$ cat src/rtl/stopwatch_ctrl_if.sv
// Bus between the stopwatch control FSM and its surroundings: raw buttons,
// the live count from the time counter, and the counter/display controls.
interface stopwatch_ctrl_if;
    logic        i_btn_ss;
    logic        i_btn_lr;
    logic [23:0] i_count;
    logic        o_countenb;
    logic        o_countinit;
    logic [23:0] o_display;
    logic [7:0]  o_lap_num;
    logic [1:0]  o_state;

    // Environment side: drives buttons and count, observes controls.
    modport master (
        output i_btn_ss, i_btn_lr, i_count,
        input  o_countenb, o_countinit, o_display, o_lap_num, o_state
    );

    // Controller side.
    modport slave (
        input  i_btn_ss, i_btn_lr, i_count,
        output o_countenb, o_countinit, o_display, o_lap_num, o_state
    );
endinterface

$ cat src/rtl/stopwatch_ctrl.sv
// Stopwatch control FSM: synchronises and debounces the Start/Stop and
// Lap/Reset buttons, sequences the BCD time counter (enable / clear),
// captures lap times and selects live or frozen time for the display.
module stopwatch_ctrl #(
    parameter int DEBOUNCE_TICKS = 4,
    parameter int LAP_HOLD_TICKS = 200
) (
    input  logic            i_rtcclk,
    input  logic            rst,
    stopwatch_ctrl_if.slave bus
);
    typedef enum logic [1:0] {
        CLEARED = 2'b00,
        RUNNING = 2'b01,
        LAP     = 2'b10,
        STOPPED = 2'b11
    } state_t;

    localparam logic [3:0] CNT_LAST  = 4'(DEBOUNCE_TICKS - 1);
    localparam logic [9:0] HOLD_LOAD = 10'(LAP_HOLD_TICKS - 1);

    // Bit 0 is Start/Stop, bit 1 is Lap/Reset throughout the button path.
    logic [1:0]      raw;
    logic [1:0]      sync_p0;
    logic [1:0]      sync_p1;
    logic [1:0]      level;
    logic [1:0]      level_q;
    logic [1:0]      press;
    logic [1:0][3:0] db_cnt;

    logic ss;
    logic lr;

    state_t      state, state_next;
    logic [23:0] lap_reg, lap_next;
    logic [7:0]  lap_num, lap_num_next;
    logic [9:0]  hold, hold_next;
    logic        countenb, countenb_next;
    logic        countinit, countinit_next;
    logic [23:0] display, display_next;

    // Two-digit BCD increment; 99 wraps to 00.
    function automatic logic [7:0] bcd_inc(input logic [7:0] v);
        logic [7:0] r;
        if (v == 8'h99)
            r = 8'h00;
        else if (v[3:0] == 4'h9)
            r = {v[7:4] + 4'h1, 4'h0};
        else
            r = {v[7:4], v[3:0] + 4'h1};
        return r;
    endfunction

    assign raw = {bus.i_btn_lr, bus.i_btn_ss};
    assign ss  = press[0];
    assign lr  = press[1];

    // Two-flop synchroniser for the asynchronous raw buttons.
    always_ff @(posedge i_rtcclk or posedge rst) begin
        if (rst) begin
            sync_p0 <= 2'b00;
            sync_p1 <= 2'b00;
        end else begin
            sync_p0 <= raw;
            sync_p1 <= sync_p0;
        end
    end

    // Debounce: level follows the synchronised input only after it has
    // disagreed for DEBOUNCE_TICKS consecutive cycles; agreement restarts.
    always_ff @(posedge i_rtcclk or posedge rst) begin
        if (rst) begin
            level  <= 2'b00;
            db_cnt <= '0;
        end else begin
            for (int i = 0; i < 2; i++) begin
                if (sync_p1[i] != level[i]) begin
                    if (db_cnt[i] == CNT_LAST) begin
                        level[i]  <= sync_p1[i];
                        db_cnt[i] <= 4'd0;
                    end else begin
                        db_cnt[i] <= db_cnt[i] + 4'd1;
                    end
                end else begin
                    db_cnt[i] <= 4'd0;
                end
            end
        end
    end

    // Registered one-cycle press pulse on each debounced rising edge.
    always_ff @(posedge i_rtcclk or posedge rst) begin
        if (rst) begin
            level_q <= 2'b00;
            press   <= 2'b00;
        end else begin
            level_q <= level;
            press   <= level & ~level_q;
        end
    end

    // Next state, lap bookkeeping and next output values; Start/Stop
    // always has priority over Lap/Reset and over hold expiry.
    always_comb begin
        state_next     = state;
        lap_next       = lap_reg;
        lap_num_next   = lap_num;
        hold_next      = hold;
        countinit_next = 1'b0;
        case (state)
            CLEARED: begin
                if (ss)
                    state_next = RUNNING;
            end
            RUNNING: begin
                if (ss) begin
                    state_next = STOPPED;
                end else if (lr) begin
                    state_next   = LAP;
                    lap_next     = bus.i_count;
                    lap_num_next = bcd_inc(lap_num);
                    hold_next    = HOLD_LOAD;
                end
            end
            LAP: begin
                if (ss) begin
                    state_next = STOPPED;
                end else if (lr) begin
                    lap_next     = bus.i_count;
                    lap_num_next = bcd_inc(lap_num);
                    hold_next    = HOLD_LOAD;
                end else if (hold == 10'd0) begin
                    state_next = RUNNING;
                end else begin
                    hold_next = hold - 10'd1;
                end
            end
            STOPPED: begin
                if (ss) begin
                    state_next = RUNNING;
                end else if (lr) begin
                    state_next     = CLEARED;
                    countinit_next = 1'b1;
                    lap_next       = 24'h000000;
                    lap_num_next   = 8'h00;
                end
            end
            default: state_next = CLEARED;
        endcase
        countenb_next = (state_next == RUNNING) || (state_next == LAP);
        display_next  = (state_next == LAP) ? lap_next : bus.i_count;
    end

    // State, lap registers and all outputs update together.
    always_ff @(posedge i_rtcclk or posedge rst) begin
        if (rst) begin
            state     <= CLEARED;
            lap_reg   <= 24'h000000;
            lap_num   <= 8'h00;
            hold      <= 10'd0;
            countenb  <= 1'b0;
            countinit <= 1'b0;
            display   <= 24'h000000;
        end else begin
            state     <= state_next;
            lap_reg   <= lap_next;
            lap_num   <= lap_num_next;
            hold      <= hold_next;
            countenb  <= countenb_next;
            countinit <= countinit_next;
            display   <= display_next;
        end
    end

    assign bus.o_state     = state;
    assign bus.o_countenb  = countenb;
    assign bus.o_countinit = countinit;
    assign bus.o_display   = display;
    assign bus.o_lap_num   = lap_num;
endmodule

$ cat src/flat_wrapper.sv
// flat-port wrapper written by rule: the top's interface ports become plain ports
module stopwatch_ctrl_flat 
#(
    parameter int DEBOUNCE_TICKS = 4,
    parameter int LAP_HOLD_TICKS = 200
)
  (i_rtcclk, rst, bus_i_btn_ss, bus_i_btn_lr, bus_i_count, bus_o_countenb, bus_o_countinit, bus_o_display, bus_o_lap_num, bus_o_state);
  stopwatch_ctrl_if bus_i ();
  input  logic i_rtcclk;
  input  logic rst;
  input wire logic [$bits(bus_i.i_btn_ss)-1:0] bus_i_btn_ss;
  input wire logic [$bits(bus_i.i_btn_lr)-1:0] bus_i_btn_lr;
  input wire logic [$bits(bus_i.i_count)-1:0] bus_i_count;
  output wire logic [$bits(bus_i.o_countenb)-1:0] bus_o_countenb;
  output wire logic [$bits(bus_i.o_countinit)-1:0] bus_o_countinit;
  output wire logic [$bits(bus_i.o_display)-1:0] bus_o_display;
  output wire logic [$bits(bus_i.o_lap_num)-1:0] bus_o_lap_num;
  output wire logic [$bits(bus_i.o_state)-1:0] bus_o_state;
  assign bus_i.i_btn_ss = bus_i_btn_ss;
  assign bus_i.i_btn_lr = bus_i_btn_lr;
  assign bus_i.i_count = bus_i_count;
  assign bus_o_countenb = bus_i.o_countenb;
  assign bus_o_countinit = bus_i.o_countinit;
  assign bus_o_display = bus_i.o_display;
  assign bus_o_lap_num = bus_i.o_lap_num;
  assign bus_o_state = bus_i.o_state;
  stopwatch_ctrl #(.DEBOUNCE_TICKS(DEBOUNCE_TICKS), .LAP_HOLD_TICKS(LAP_HOLD_TICKS)) u_core (.i_rtcclk(i_rtcclk), .rst(rst), .bus(bus_i));
endmodule
$ cat config.mk
export PLATFORM = asap7
export DESIGN_NAME = stopwatch_ctrl_flat
export DESIGN_NICKNAME = d
export VERILOG_FILES = /design/src/rtl/stopwatch_ctrl_if.sv /design/src/rtl/stopwatch_ctrl.sv /design/src/flat_wrapper.sv
export SDC_FILE = /design/constraint.sdc
export NUM_CORES = 1
export LEC_CHECK = 0
export BUFFER_PORTS_ARGS = -buffer_cell BUFx2_ASAP7_75t_R
export CAP_MARGIN = 20
export CORE_MARGIN = 1
export CORE_UTILIZATION = 40
export CORNER = BC
export DETAILED_ROUTE_END_ITERATION = 7
export PLACE_DENSITY = 0.57
export SLEW_MARGIN = 20
export SYNTH_ARGS = -nofsm -noshare
export SYNTH_HDL_FRONTEND = slang
export SYNTH_SLANG_ARGS = --single-unit
$ cat constraint.sdc
# times in ps, capacitances in fF
create_clock -name i_rtcclk -period 240 [get_ports i_rtcclk]
set_input_delay 0 -clock i_rtcclk [delete_from_list [all_inputs] [get_ports i_rtcclk]]
set_output_delay 0 -clock i_rtcclk [all_outputs]
set_load 0.5 [all_outputs]
# After elaboration in Yosys (flattened, before gate mapping)
# Index checks and enable logic that the tools add are counted.
[classes]
n_addsub = 5
n_eq_ne = 20
muxes = 35
bitwise_logic = 2
reduce_logical = 11
[ops]
columns = ["cell", "count"]
rows = [
  ["two-way mux 24 bit", 5],
  ["two-way mux 10 bit", 5],
  ["two-way mux 8 bit", 6],
  ["case mux 24 bit (2 select lines)", 1],
  ["case mux 10 bit (2 select lines)", 1],
  ["adder 4 x 1 -> 4 bit, second input constant", 4],
  ["two-way mux 2 bit", 8],
  ["two-way mux 4 bit", 4],
  ["case mux 8 bit (2 select lines)", 1],
  ["zero test 10 bit", 1],
  ["AND reduction 5 bit", 2],
  ["subtractor 10 x 1 -> 10 bit, second input constant", 1],
  ["equality test 4 x 2 -> 1 bit, second input constant", 2],
  ["equality test 8 bit, second input constant", 1],
  ["!= test 2 bit, second input constant", 4],
  ["case mux 2 bit (4 select lines)", 1],
  ["equality test 2 bit, second input constant", 3],
  ["!= test 2 x 1 -> 1 bit, second input constant", 3],
  ["AND reduction 6 bit", 1],
  ["equality test 2 x 1 -> 1 bit, second input constant", 2],
  ["equality test 4 bit, second input constant", 1],
  ["AND reduction 2 bit", 2],
  ["nonzero test 2 bit", 2],
  ["two-way mux 1 bit", 3],
  ["8 further kinds", 9],
]
[word_totals]
ff_bits = 88
output_inout_bits = 36

# Depth between registers and ports, before layout
# Gate-level depths: netlist of run 1.
[logic_depth]
depth_word = 7
ltp_mapped = 7
depth_no_buf = 5

# Worst setup path before layout of run 1
# No wires, ideal clock.
[synth_timing]
path_type = "reg-to-reg"
start = "reg u_core.hold[2]"
end = "reg u_core.display[18] (netlist: u_core.bus.o_display[18])"
setup_time_ps = 14.8
arrival_ps = 188.2
required_ps = 225.2
path_slack_ps = 36.9
stages_incl_launch_ff = 7
period_less_slack_ps = 203.1
cell_sequence = "DFFASRHQNx1 -> AND5x2 -> AND4x1 -> OAI21x1 -> NAND2x2 -> BUFx6f -> AO32x2"
[synth_between]
elab_chain_len = 7
[synth_lines]
columns = ["element", "line_no", "source"]
rows = [
  ["from (decl)", "stopwatch_ctrl.sv:37", "logic [9:0] hold, hold_next;"],
  ["from (signal assigned)", "stopwatch_ctrl.sv:168", "hold <= hold_next;"],
  ["zero test 10 bit", "stopwatch_ctrl.sv:132", "end else if (hold == 10'd0) begin"],
  ["two-way mux 2 bit", "stopwatch_ctrl.sv:132", ""],
  ["two-way mux 2 bit", "stopwatch_ctrl.sv:128", "end else if (lr) begin"],
  ["two-way mux 2 bit", "stopwatch_ctrl.sv:126", "if (ss) begin"],
  ["case mux 2 bit (4 select lines)", "stopwatch_ctrl.sv:110", "case (state)"],
  ["equality test 2 bit", "stopwatch_ctrl.sv:151", "display_next = (state_next == LAP) ? lap_next : bus.i_count;"],
  ["two-way mux 24 bit", "stopwatch_ctrl.sv:151", ""],
  ["net u_core.display_next[18]", "stopwatch_ctrl.sv:40", "logic [23:0] display, display_next;"],
  ["to (signal assigned)", "stopwatch_ctrl.sv:171", "display <= display_next;"],
  ["to (decl)", "stopwatch_ctrl.sv:40", ""],
]
# The timed path passes the listed nets, and every way through them passes these cells.
# A chain may end at the register's enable or synchronous reset.

# Worst setup path in the final report of run 1
[layout_timing]
start = "reg u_core.hold[3]"
end = "reg u_core.display[21] (netlist: u_core.bus.o_display[21])"
# Same word-level chain as after synthesis.

==> qor.csv, run 1 <==
stage,metric,value,unit
hold_path,min_from,bus_i_count[5],
synthesis,synth_cell_types,33,
die,fp.dieW,13.9,microns
sta,setup_ws,14.6,ps
route,dr.first_iter.drc_count,119,
die,rows,43,
cells_and_area,drive_above_1_share,43.1,%
sta,slew_violations,0,
placement,io_buffers,63,
grt,grt_pass1_vias,4194,
clock_tree,cts_buffers,9,
clock_tree,path_clk_slew,19,ps
synthesis,ys_ff_latch,88,
synthesis,synthCells,356,
hold_path,whs_path_depth,5,
die,dieArea,194,sq um
synthesis,async_flop_share,100,%
sta,setup_viol,0,
critical_path,worstReg2RegStart,u_core.hold[3],
grt,grt_pass1_wl,1890,microns
critical_path,crit_path_cell_trace,"AND5x2, AND4x1, OAI21x1, NAND2x2, AO32x2, BUFx2",
critical_path,end_kind,register,
run,drv_cap,0,
power_and_ir_drop,p_per_area,26900,mW/mm^2
cells_and_area,mostFrequentLayoutCells,"195 x BUFx2, 88 x DFFASRHQNx1, 88 x TIEHIx1",
placement,dp_hpwl,714,microns
critical_path,arrival,261,ps
sta,fin_tns_setup,0,ps
power_and_ir_drop,pwr-share-clk,16.4,%
route,firstDrtPassIters,4,
critical_path,crit_fanout,14,
power_and_ir_drop,power_frac_seq,38.3,%
status,status,"complete, no violations",
critical_path,start_kind,register,
cells_and_area,n_fill_cell,719,
cells_and_area,nets,669,
critical_path,worst-setup-path-type,register to register,
sta,hold_viol,0,
cells_and_area,postLayoutCoreUtil,57.1,%
sta,period_needed,225,ps
synthesis,synth.yosys.seq_area_share,58.5,%
synthesis,synthFlopType,DFFASRHQNx1,
die,die_h,13.9,microns
route,ant_nets,0,
sta,tightestPinTransition,68.0,ps
sta,fmaxAchievable,4440,MHz
placement,place.gp.congestion,0.549,
power_and_ir_drop,p_sw,0.000788,W
power_and_ir_drop,pwr-share-comb,45.3,%
clock_tree,cts.sink_count,88,
critical_path,ff2ff_path_depth,6,
route,wl_per_cell,1.61,microns
power_and_ir_drop,ir_drop,8.69,mV
sta,rsz0062_at_grt,no,
power_and_ir_drop,swShare,37.2,%
critical_path,required,275,ps
grt,grt_use_total,7.52,%
die,start_util,41.4,%
route,wirelength,1180,microns
route,vias_per_cell,6.09,
clock_tree,clock_latency,48,ps
sta,finalCritPeriodShare,93.9,%
critical_path,r2r_slack,15,ps
placement,place_ws,18.7,ps
critical_path,worst-path-buf-inv,1,
cells_and_area,layout_commonest_cell,BUFx2,
die,pin_count,64,
clock_tree,cts_tree,built,
clock_tree,cts_buffer_depth,2,
route,vias,4452,
cells_and_area,n_antenna_cell,0,
synthesis,syn_area,57.0,sq um
cells_and_area,syn_to_final_growth,38.1,%
critical_path,crit_slowest_cell,DFFASRHQNx1,
hold_path,hold_end,u_core.lap_reg[5],
die,core,138,sq um
critical_path,critPathMaxStageDelay,52,ps
critical_path,r2r-end,u_core.bus.o_display[21],
clock_tree,cts-root-buf,BUFx4,
grt,grt_overflow_total,0,
sta,max_slew_margin,78.8,%
synthesis,syn_avg_cell_area,0.160,sq um
sta,whs,2.34,ps
critical_path,critical_path.top_delay_family,simple AND/OR/NAND/NOR gates,
power_and_ir_drop,p_int,0.00133,W
clock_tree,htree_levels,3,
synthesis,yosysWarningCount,1,
sta,clock_skew,2.97,ps
power_and_ir_drop,p_leak,34.8,nW
hold_path,hold_class,primary input to register,
route,drc,0,
grt,grt_max_degree,34,
-- layer usage --
metal  GRT usage [%]  vias up  wire [microns]
M1                 -     1703               -
M2              15.7     2487             428
M3              15.8      216             611
M4              2.30       46              95
M5              2.98        0              45
M6                 0        0               0
M7                 0        -               0
-- cell families after synthesis --
kind of cell	count (synthesis)	share of synthesized area [%]
xor+xnor	10	2.81
simple gates	72	12.0
buf+inv	95	8.77
flops	88	58.5
other cells	1	0.0767
compound gates	90	17.8
-- worst max path at each step --
stage / startpoint / endpoint / slack, ps / cells past startpoint
floorplan: u_core.hold[2] / u_core.bus.o_display[18] / 37 / 6
global placement: u_core.hold[1] / u_core.bus.o_display[20] / 20 / 5
detailed placement: u_core.hold[1] / u_core.bus.o_display[20] / 19 / 5
CTS: u_core.hold[3] / u_core.bus.o_display[19] / 3 / 6
global route: u_core.hold[3] / u_core.bus.o_display[13] / 8 / 6
finish: u_core.hold[3] / u_core.bus.o_display[21] / 15 / 6
-- synth_stat cells (4+ instances only) --
cell type    instances  area share, %
AND2x2              21            3.2
AND3x1              13            2.0
AND4x1               5           0.89
AO21x1              16            2.5
AO32x1              43            8.8
AO32x2               5            1.2
AOI21x1              4           0.82
BUFx2               13            1.7
DFFASRHQNx1         88             58
INVx1               74            5.7
NAND2x1              7            1.1
NOR2x1               9            1.4
OA21x2              11            2.0
OR3x1                7            1.1
OR4x1                4           0.72
XNOR2x2              4            1.1
XOR2x2               6            1.7
-- stage by stage --
step	total power [W]	cell area, sq um	instances
2_1_floorplan	0.00154	60.8	443
5_1_grt	0.00220	78.8	731
6_report	0.00212	78.8	731
4_1_cts	0.00211	77.8	719
3_3_place_gp	0.00169	67.3	583
3_5_place_dp	0.00170	67.3	583
-- repair_timing --
action                                 4_1_cts  5_1_grt
resized for setup                            0        1
endpoints found under the hold margin       81       16
hold buffers                               121       11
setup buffers                                0        0
setup endpoints to repair                    0       19
-- power groups by stage --
stage / Clock (W) / Combinational (W) / Sequential (W)
after global placement: 0 / 0.000859 / 0.000827
after global routing: 0.000366 / 0.00101 / 0.000822
after floorplan: 0 / 0.000736 / 0.000806
final: 0.000347 / 0.000959 / 0.000812
after detailed placement: 0 / 0.000867 / 0.000828
after CTS: 0.000352 / 0.000949 / 0.000813
-- cell type report --
| class | count | area (sq um) | share of cell area, % |
|---|---|---|---|
| clock inverter | 4 | 0.321 | 0.407 |
| clock buffer | 11 | 1.39 | 1.76 |
| tap | 86 | 2.51 | 3.18 |
| sequential | 88 | 33.4 | 42.3 |
| multi-input combinational | 173 | 18.8 | 23.8 |
| timing repair buffer | 205 | 15.2 | 19.3 |
| inverter | 76 | 3.37 | 4.28 |
| tie | 88 | 3.85 | 4.89 |
-- tightest hold or removal path: cells and delay by family --
| kind | cells | cell delay (ps) |
|---|---|---|
| buffers and inverters | 4 | 47 |
| AOI/OAI and AO/OA | 1 | 16 |
Power figures use the tool's default switching activity.
==> run 2, diff against run 1 <==
--- a/config.mk
+++ b/config.mk
@@ -11,7 +11,7 @@
 export CORE_UTILIZATION = 40
 export CORNER = BC
 export DETAILED_ROUTE_END_ITERATION = 7
-export PLACE_DENSITY = 0.57
+export PLACE_DENSITY = 0.59
 export SLEW_MARGIN = 20
 export SYNTH_ARGS = -nofsm -noshare
 export SYNTH_HDL_FRONTEND = slang
==> constraint.sdc (replaced) <==
# times in ps, capacitances in fF
create_clock -name i_rtcclk -period 180 [get_ports i_rtcclk]
set_input_delay 0 -clock i_rtcclk [delete_from_list [all_inputs] [get_ports i_rtcclk]]
set_output_delay 0 -clock i_rtcclk [all_outputs]
set_load 0.5 [all_outputs]
==> run 2 against run 1 <==
Net effect: the flow now finishes with violations (setup timing); clock skew grew 0.37 ps; design area grew 5.7%; first-iteration DRC count grew 4.2%; setup slack lost 27 ps; sequential power grew 31%; combinational power grew 70%; utilization grew 3.2 points; worst hold slack gained 1.5 ps; die area is the same; critical path type unchanged; critical endpoint is now u_core.bus.o_display[10]; largest power group unchanged; highest routed layer unchanged.
==> qor.csv, run 2 (synthesis gave the netlist of run 1 again) <==
stage,metric,value,unit
status,status,finished with violations,
status,violations,setup timing,
clock_tree,cts-root-buf,BUFx4,
critical_path,crit_path_cell_trace,"AND5x2, AND4x1, OAI21x1, BUFx4f, BUFx6f, AO32x1",
cells_and_area,drive_above_1_share,45.9,%
die,pin_count,64,
route,wirelength,1220,microns
placement,dp_hpwl,781,microns
sta,period_needed,192,ps
route,vias,4536,
clock_tree,path_clk_slew,20,ps
sta,finalCritPeriodShare,107,%
cells_and_area,n_fill_cell,699,
cells_and_area,multi_input_comb_area,18.9,sq um
route,wl_per_cell,1.62,microns
clock_tree,clock_latency,49,ps
run,drv_cap,0,
clock_tree,cts_buffers,9,
clock_tree,cts_buffer_depth,2,
sta,setup_viol,37,
power_and_ir_drop,p_leak,41.5,nW
route,firstDrtPassIters,4,
critical_path,end_kind,register,
die,fp.dieW,13.9,microns
sta,max_slew_margin,74.4,%
grt,grt_overflow_total,0,
die,die_h,13.9,microns
sta,fin_tns_setup,-241,ps
grt,grt_pass1_vias,4336,
critical_path,crit_slowest_cell,DFFASRHQNx1,
cells_and_area,seqCellArea,33.4,sq um
clock_tree,htree_levels,3,
critical_path,critPathMaxStageDelay,46,ps
cells_and_area,nets,692,
grt,grt_max_degree,36,
die,start_util,41.4,%
critical_path,crit_fanout,15,
critical_path,arrival,237,ps
critical_path,worst-setup-path-type,register to register,
grt,grt_use_total,7.75,%
die,dieArea,194,sq um
hold_path,hold_class,primary input to register,
power_and_ir_drop,p_per_area,38700,mW/mm^2
sta,setup_ws,-12.1,ps
clock_tree,cts_tree,built,
cells_and_area,mostFrequentLayoutCells,"172 x BUFx2, 88 x DFFASRHQNx1, 88 x TIEHIx1",
sta,hold_viol,0,
cells_and_area,layout_commonest_cell,BUFx2,
clock_tree,cts.sink_count,88,
critical_path,critical_path.top_delay_family,simple AND/OR/NAND/NOR gates,
sta,tightestPinTransition,82.0,ps
route,drc,0,
placement,io_buffers,63,
sta,clock_skew,3.34,ps
sta,fmaxAchievable,5210,MHz
cells_and_area,syn_to_final_growth,46.0,%
route,vias_per_cell,6.01,
power_and_ir_drop,ir_drop,14.2,mV
cells_and_area,n_antenna_cell,0,
power_and_ir_drop,power,0.00322,W
critical_path,required,225,ps
route,ant_nets,0,
placement,place.gp.congestion,0.536,
grt,grt_pass1_wl,1970,microns
critical_path,worst-path-buf-inv,2,
die,rows,43,
sta,rsz0062_at_grt,yes,
sta,slew_violations,0,
die,core,138,sq um
critical_path,start_kind,register,
route,dr.first_iter.drc_count,124,
run 2: cell types whose count changed in the layout (fill, tap and decap cells not counted), moves of 2 or more:
| cell | previous run | this run |
|---|---|---|
| INVx3 | 3 | 0 |
| BUFx6f | 2 | 11 |
| BUFx3 | 8 | 39 |
| BUFx4f | 0 | 2 |
| BUFx2 | 195 | 172 |
| BUFx12f | 0 | 4 |
run 2: worst reg2reg max path: cells and delay by family (launching register included):
family | cells | stage delay, ps
flops | 1 | 46
simple gates | 2 | 59
buf+inv | 2 | 45
compound gates | 2 | 40
run 2: where the power goes:
part	internal, W	total (W)	leakage [nW]	switching (W)
logic	0.000880	0.00163	29.8	0.000748
clock network	0.000271	0.000539	1.78	0.000268
registers	0.000946	0.00106	9.99	0.000109
total	0.00210	0.00322	41.5	0.00112
run 2: layer usage:
| layer | routed length, microns | part of all wire, % | GRT usage, % |
|---|---|---|---|
| M3 | 619 | 51 | 15.9 |
| M6 | 0 | 0 | 0 |
| M7 | 0 | 0 | 0 |
| M4 | 111 | 9.1 | 2.63 |
| M2 | 450 | 37 | 16.6 |
| M5 | 40 | 3.3 | 2.85 |
run 2: stage by stage:
step                      hold WS (ps)  utilization (%)  worst slack (ps)  area, sq um  cells
after CTS                         1.47             58.9             -10.9         81.2    744
after global routing             0.893             60.4             -14.3         83.3    755
after detailed placement          1.19             51.0             -9.98         70.3    614
final                             3.85             60.4             -12.1         83.3    755
after floorplan                  -9.97                -             -21.7         60.9    443
after global placement            1.20             51.0             -7.92         70.3    614
run 2: what timing repair did:
item                                    in CTS  in global routing
hold buffers                               109                  0
resized for setup                            7                 19
setup buffers                                5                  5
gates cloned                                 0                  6
endpoints found under the setup margin      51                 63
pin swaps                                    7                 10
endpoints found under the hold margin       74                  0
run 2: layout make-up:
class                   instances  area share [%]
flip-flops and latches         88            40.1
repair buffers                229            22.7
multi-input cells             172            22.7
tie cells                      88            4.62
inverters                      76            4.06
well taps                      86            3.01
clock buffers                  13            2.15
clock inverters                 3           0.630
run 2: worst paths after layout:
check,start,to,slack (ps),cells past startpoint
worst max-delay path,u_core.hold[3],u_core.bus.o_display[10],-12,6
worst min register to register,u_core.sync_p0[1],u_core.sync_p1[1],31,1
max in group asynchronous,rst,u_core.bus.o_display[22],137,6
worst max register to register,u_core.hold[3],u_core.bus.o_display[10],-12,6
worst min-delay path,bus_i_count[2],u_core.bus.o_display[2],4,5
min in group asynchronous,rst,u_core.bus.o_lap_num[1],7,6
==> run 3, diff against run 2 <==
--- a/config.mk
+++ b/config.mk
@@ -7,11 +7,13 @@
 export LEC_CHECK = 0
 export BUFFER_PORTS_ARGS = -buffer_cell BUFx2_ASAP7_75t_R
 export CAP_MARGIN = 20
+export CELL_PAD_IN_SITES_DETAIL_PLACEMENT = 1
+export CELL_PAD_IN_SITES_GLOBAL_PLACEMENT = 2
 export CORE_MARGIN = 1
-export CORE_UTILIZATION = 40
+export CORE_UTILIZATION = 36
 export CORNER = BC
 export DETAILED_ROUTE_END_ITERATION = 7
-export PLACE_DENSITY = 0.59
+export PLACE_DENSITY = 0.74
 export SLEW_MARGIN = 20
 export SYNTH_ARGS = -nofsm -noshare
 export SYNTH_HDL_FRONTEND = slang
==> run 3 against run 2 <==
Net effect: the run still ends with setup timing unresolved; clock skew is 0.39 ps lower; sequential cell count stayed put; sequential share of layout area is 1.1 points higher; clock-buffer cell count is 1 lower; setup slack worse by 0.20 ps; non-clock buffer count is 12 lower; largest cell class unchanged; highest routed layer unchanged.
==> qor.csv, run 3 (synthesis gave the netlist of run 1 again) <==
stage,metric,value,unit
status,status,finished with violations,
status,violations,setup timing,
clock_tree,cts_buffer_depth,2,
critical_path,start_kind,register,
die,dieArea,213,sq um
clock_tree,clock_latency,48,ps
hold_path,min_from,bus_i_count[2],
hold_path,hold_end,u_core.bus.o_display[2],
placement,placed_cell_area,70.3,sq um
route,wirelength,1340,microns
run,drv_cap,0,
sta,max_slew_margin,67.6,%
critical_path,required,215,ps
cells_and_area,syn_to_final_growth,41.9,%
sta,finalCritPeriodShare,107,%
critical_path,arrival,227,ps
critical_path,worst-setup-path-type,register to register,
cells_and_area,nets,680,
grt,grt_pass1_vias,4463,
sta,clock_skew,2.95,ps
sta,setup_ws,-12.3,ps
power_and_ir_drop,swShare,37.0,%
critical_path,crit_fanout,13,
die,core,156,sq um
cells_and_area,mostFrequentLayoutCells,"173 x BUFx2, 88 x DFFASRHQNx1, 88 x TIEHIx1",
hold_path,hold_class,primary input to register,
grt,grt_overflow_total,0,
cells_and_area,layout_commonest_cell,BUFx2,
critical_path,ff2ff_path_depth,6,
critical_path,end_kind,register,
placement,dp_hpwl,829,microns
power_and_ir_drop,p_per_area,36800,mW/mm^2
die,pin_count,64,
route,firstDrtPassIters,4,
sta,slew_violations,0,
sta,fin_tns_setup,-265,ps
die,rows,46,
clock_tree,cts_buffers,9,
clock_tree,htree_levels,3,
sta,period_needed,192,ps
clock_tree,path_clk_slew,19,ps
sta,hold_viol,0,
clock_tree,cts-root-buf,BUFx4,
die,fp.dieW,14.6,microns
cells_and_area,n_antenna_cell,0,
hold_path,whs_path_depth,5,
critical_path,r2r-end,u_core.bus.o_display[22],
power_and_ir_drop,power_frac_seq,35.3,%
power_and_ir_drop,pwr-share-comb,49.8,%
grt,grt_max_degree,34,
cells_and_area,stdcell_area,80.9,sq um
die,start_util,36.7,%
power_and_ir_drop,p_int,0.00188,W
clock_tree,cts_tree,built,
cells_and_area,drive_above_1_share,44.7,%
route,dr.first_iter.drc_count,108,
critical_path,worstReg2RegStart,u_core.hold[3],
grt,grt_use_total,8.01,%
power_and_ir_drop,p_leak,38.4,nW
sta,tightestPinTransition,104,ps
critical_path,r2r_slack,-12,ps
sta,setup_viol,33,
critical_path,crit_start,u_core.hold[3],
route,vias_per_cell,6.05,
sta,rsz0062_at_grt,yes,
power_and_ir_drop,pwr-share-clk,14.9,%
clock_tree,cts.sink_count,88,
route,ant_nets,0,
route,wl_per_cell,1.79,microns
die,die_h,14.6,microns
placement,place.gp.congestion,0.536,
placement,io_buffers,63,
power_and_ir_drop,p_sw,0.00110,W
grt,grt_pass1_wl,2160,microns
route,drc,0,
sta,fmaxAchievable,5200,MHz
power_and_ir_drop,ir_drop,8.56,mV
route,vias,4529,
## run 3: how the worst max path moves through the flow
stage                               end  depth (start not counted)
2_1_floorplan  u_core.bus.o_display[18]                          6
3_3_place_gp    u_core.bus.o_lap_num[1]                          5
3_5_place_dp    u_core.bus.o_lap_num[1]                          5
4_1_cts        u_core.bus.o_display[19]                          6
5_1_grt        u_core.bus.o_display[18]                          6
6_report       u_core.bus.o_display[22]                          6
## run 3: what timing repair did
| action | CTS | global route |
|---|---|---|
| hold endpoints to repair | 77 | 2 |
| setup buffers | 3 | 5 |
| endpoints found under the setup margin | 61 | 57 |
| pin swaps | 4 | 4 |
| resized for setup | 3 | 6 |
| hold buffers | 107 | 1 |
## run 3: layer usage
layer	global-route usage [%]	wire [microns]	up-vias
M5	2.83	45	0
M3	17.0	697	206
M4	1.85	87	40
M7	0	0	-
M2	17.3	509	2558
M1	-	-	1725
M6	0	0	0
## run 3: layout make-up
| type | instances | area, sq um |
|---|---|---|
| fillers | 1118 | 74.6 |
| flip-flops and latches | 88 | 33.4 |
| multi-input cells | 172 | 18.9 |
| repair buffers | 217 | 17.1 |
| tie cells | 88 | 3.85 |
| inverters | 76 | 3.40 |
| well taps | 92 | 2.68 |
| clock buffers | 12 | 1.30 |
| clock inverters | 4 | 0.335 |
## run 3: critical path, stage by stage (launching register included)
cell	delay, ps
DFFASRHQNx1	46
AND5x2	32
AND4x1	28
OAI21x1	16
NAND2x2	14
BUFx6f	16
AO32x2	23
## run 3: per-stage QoR
stage / cells / power [W] / worst slack (ps) / hold slack (ps) / utilization, %
global route: 749 / 0.00310 / -16.6 / 0.245 / 52.0
detailed placement: 617 / 0.00244 / -12.5 / 1.11 / 45.2
finish: 749 / 0.00298 / -12.3 / 2.68 / 52.0
CTS: 743 / 0.00296 / -12.6 / 0.0385 / 51.6
floorplan: 443 / 0.00206 / -21.7 / -9.97 / -
global placement: 617 / 0.00242 / -9.77 / 1.12 / 45.2
## run 3: power by group through the flow
stage               Sequential [W]  Combinational [W]  Clock [W]
global route               0.00106            0.00156   0.000476
global placement           0.00108            0.00134          0
floorplan                  0.00108           0.000981          0
CTS                        0.00105            0.00145   0.000452
detailed placement         0.00108            0.00136          0
finish                     0.00105            0.00148   0.000443
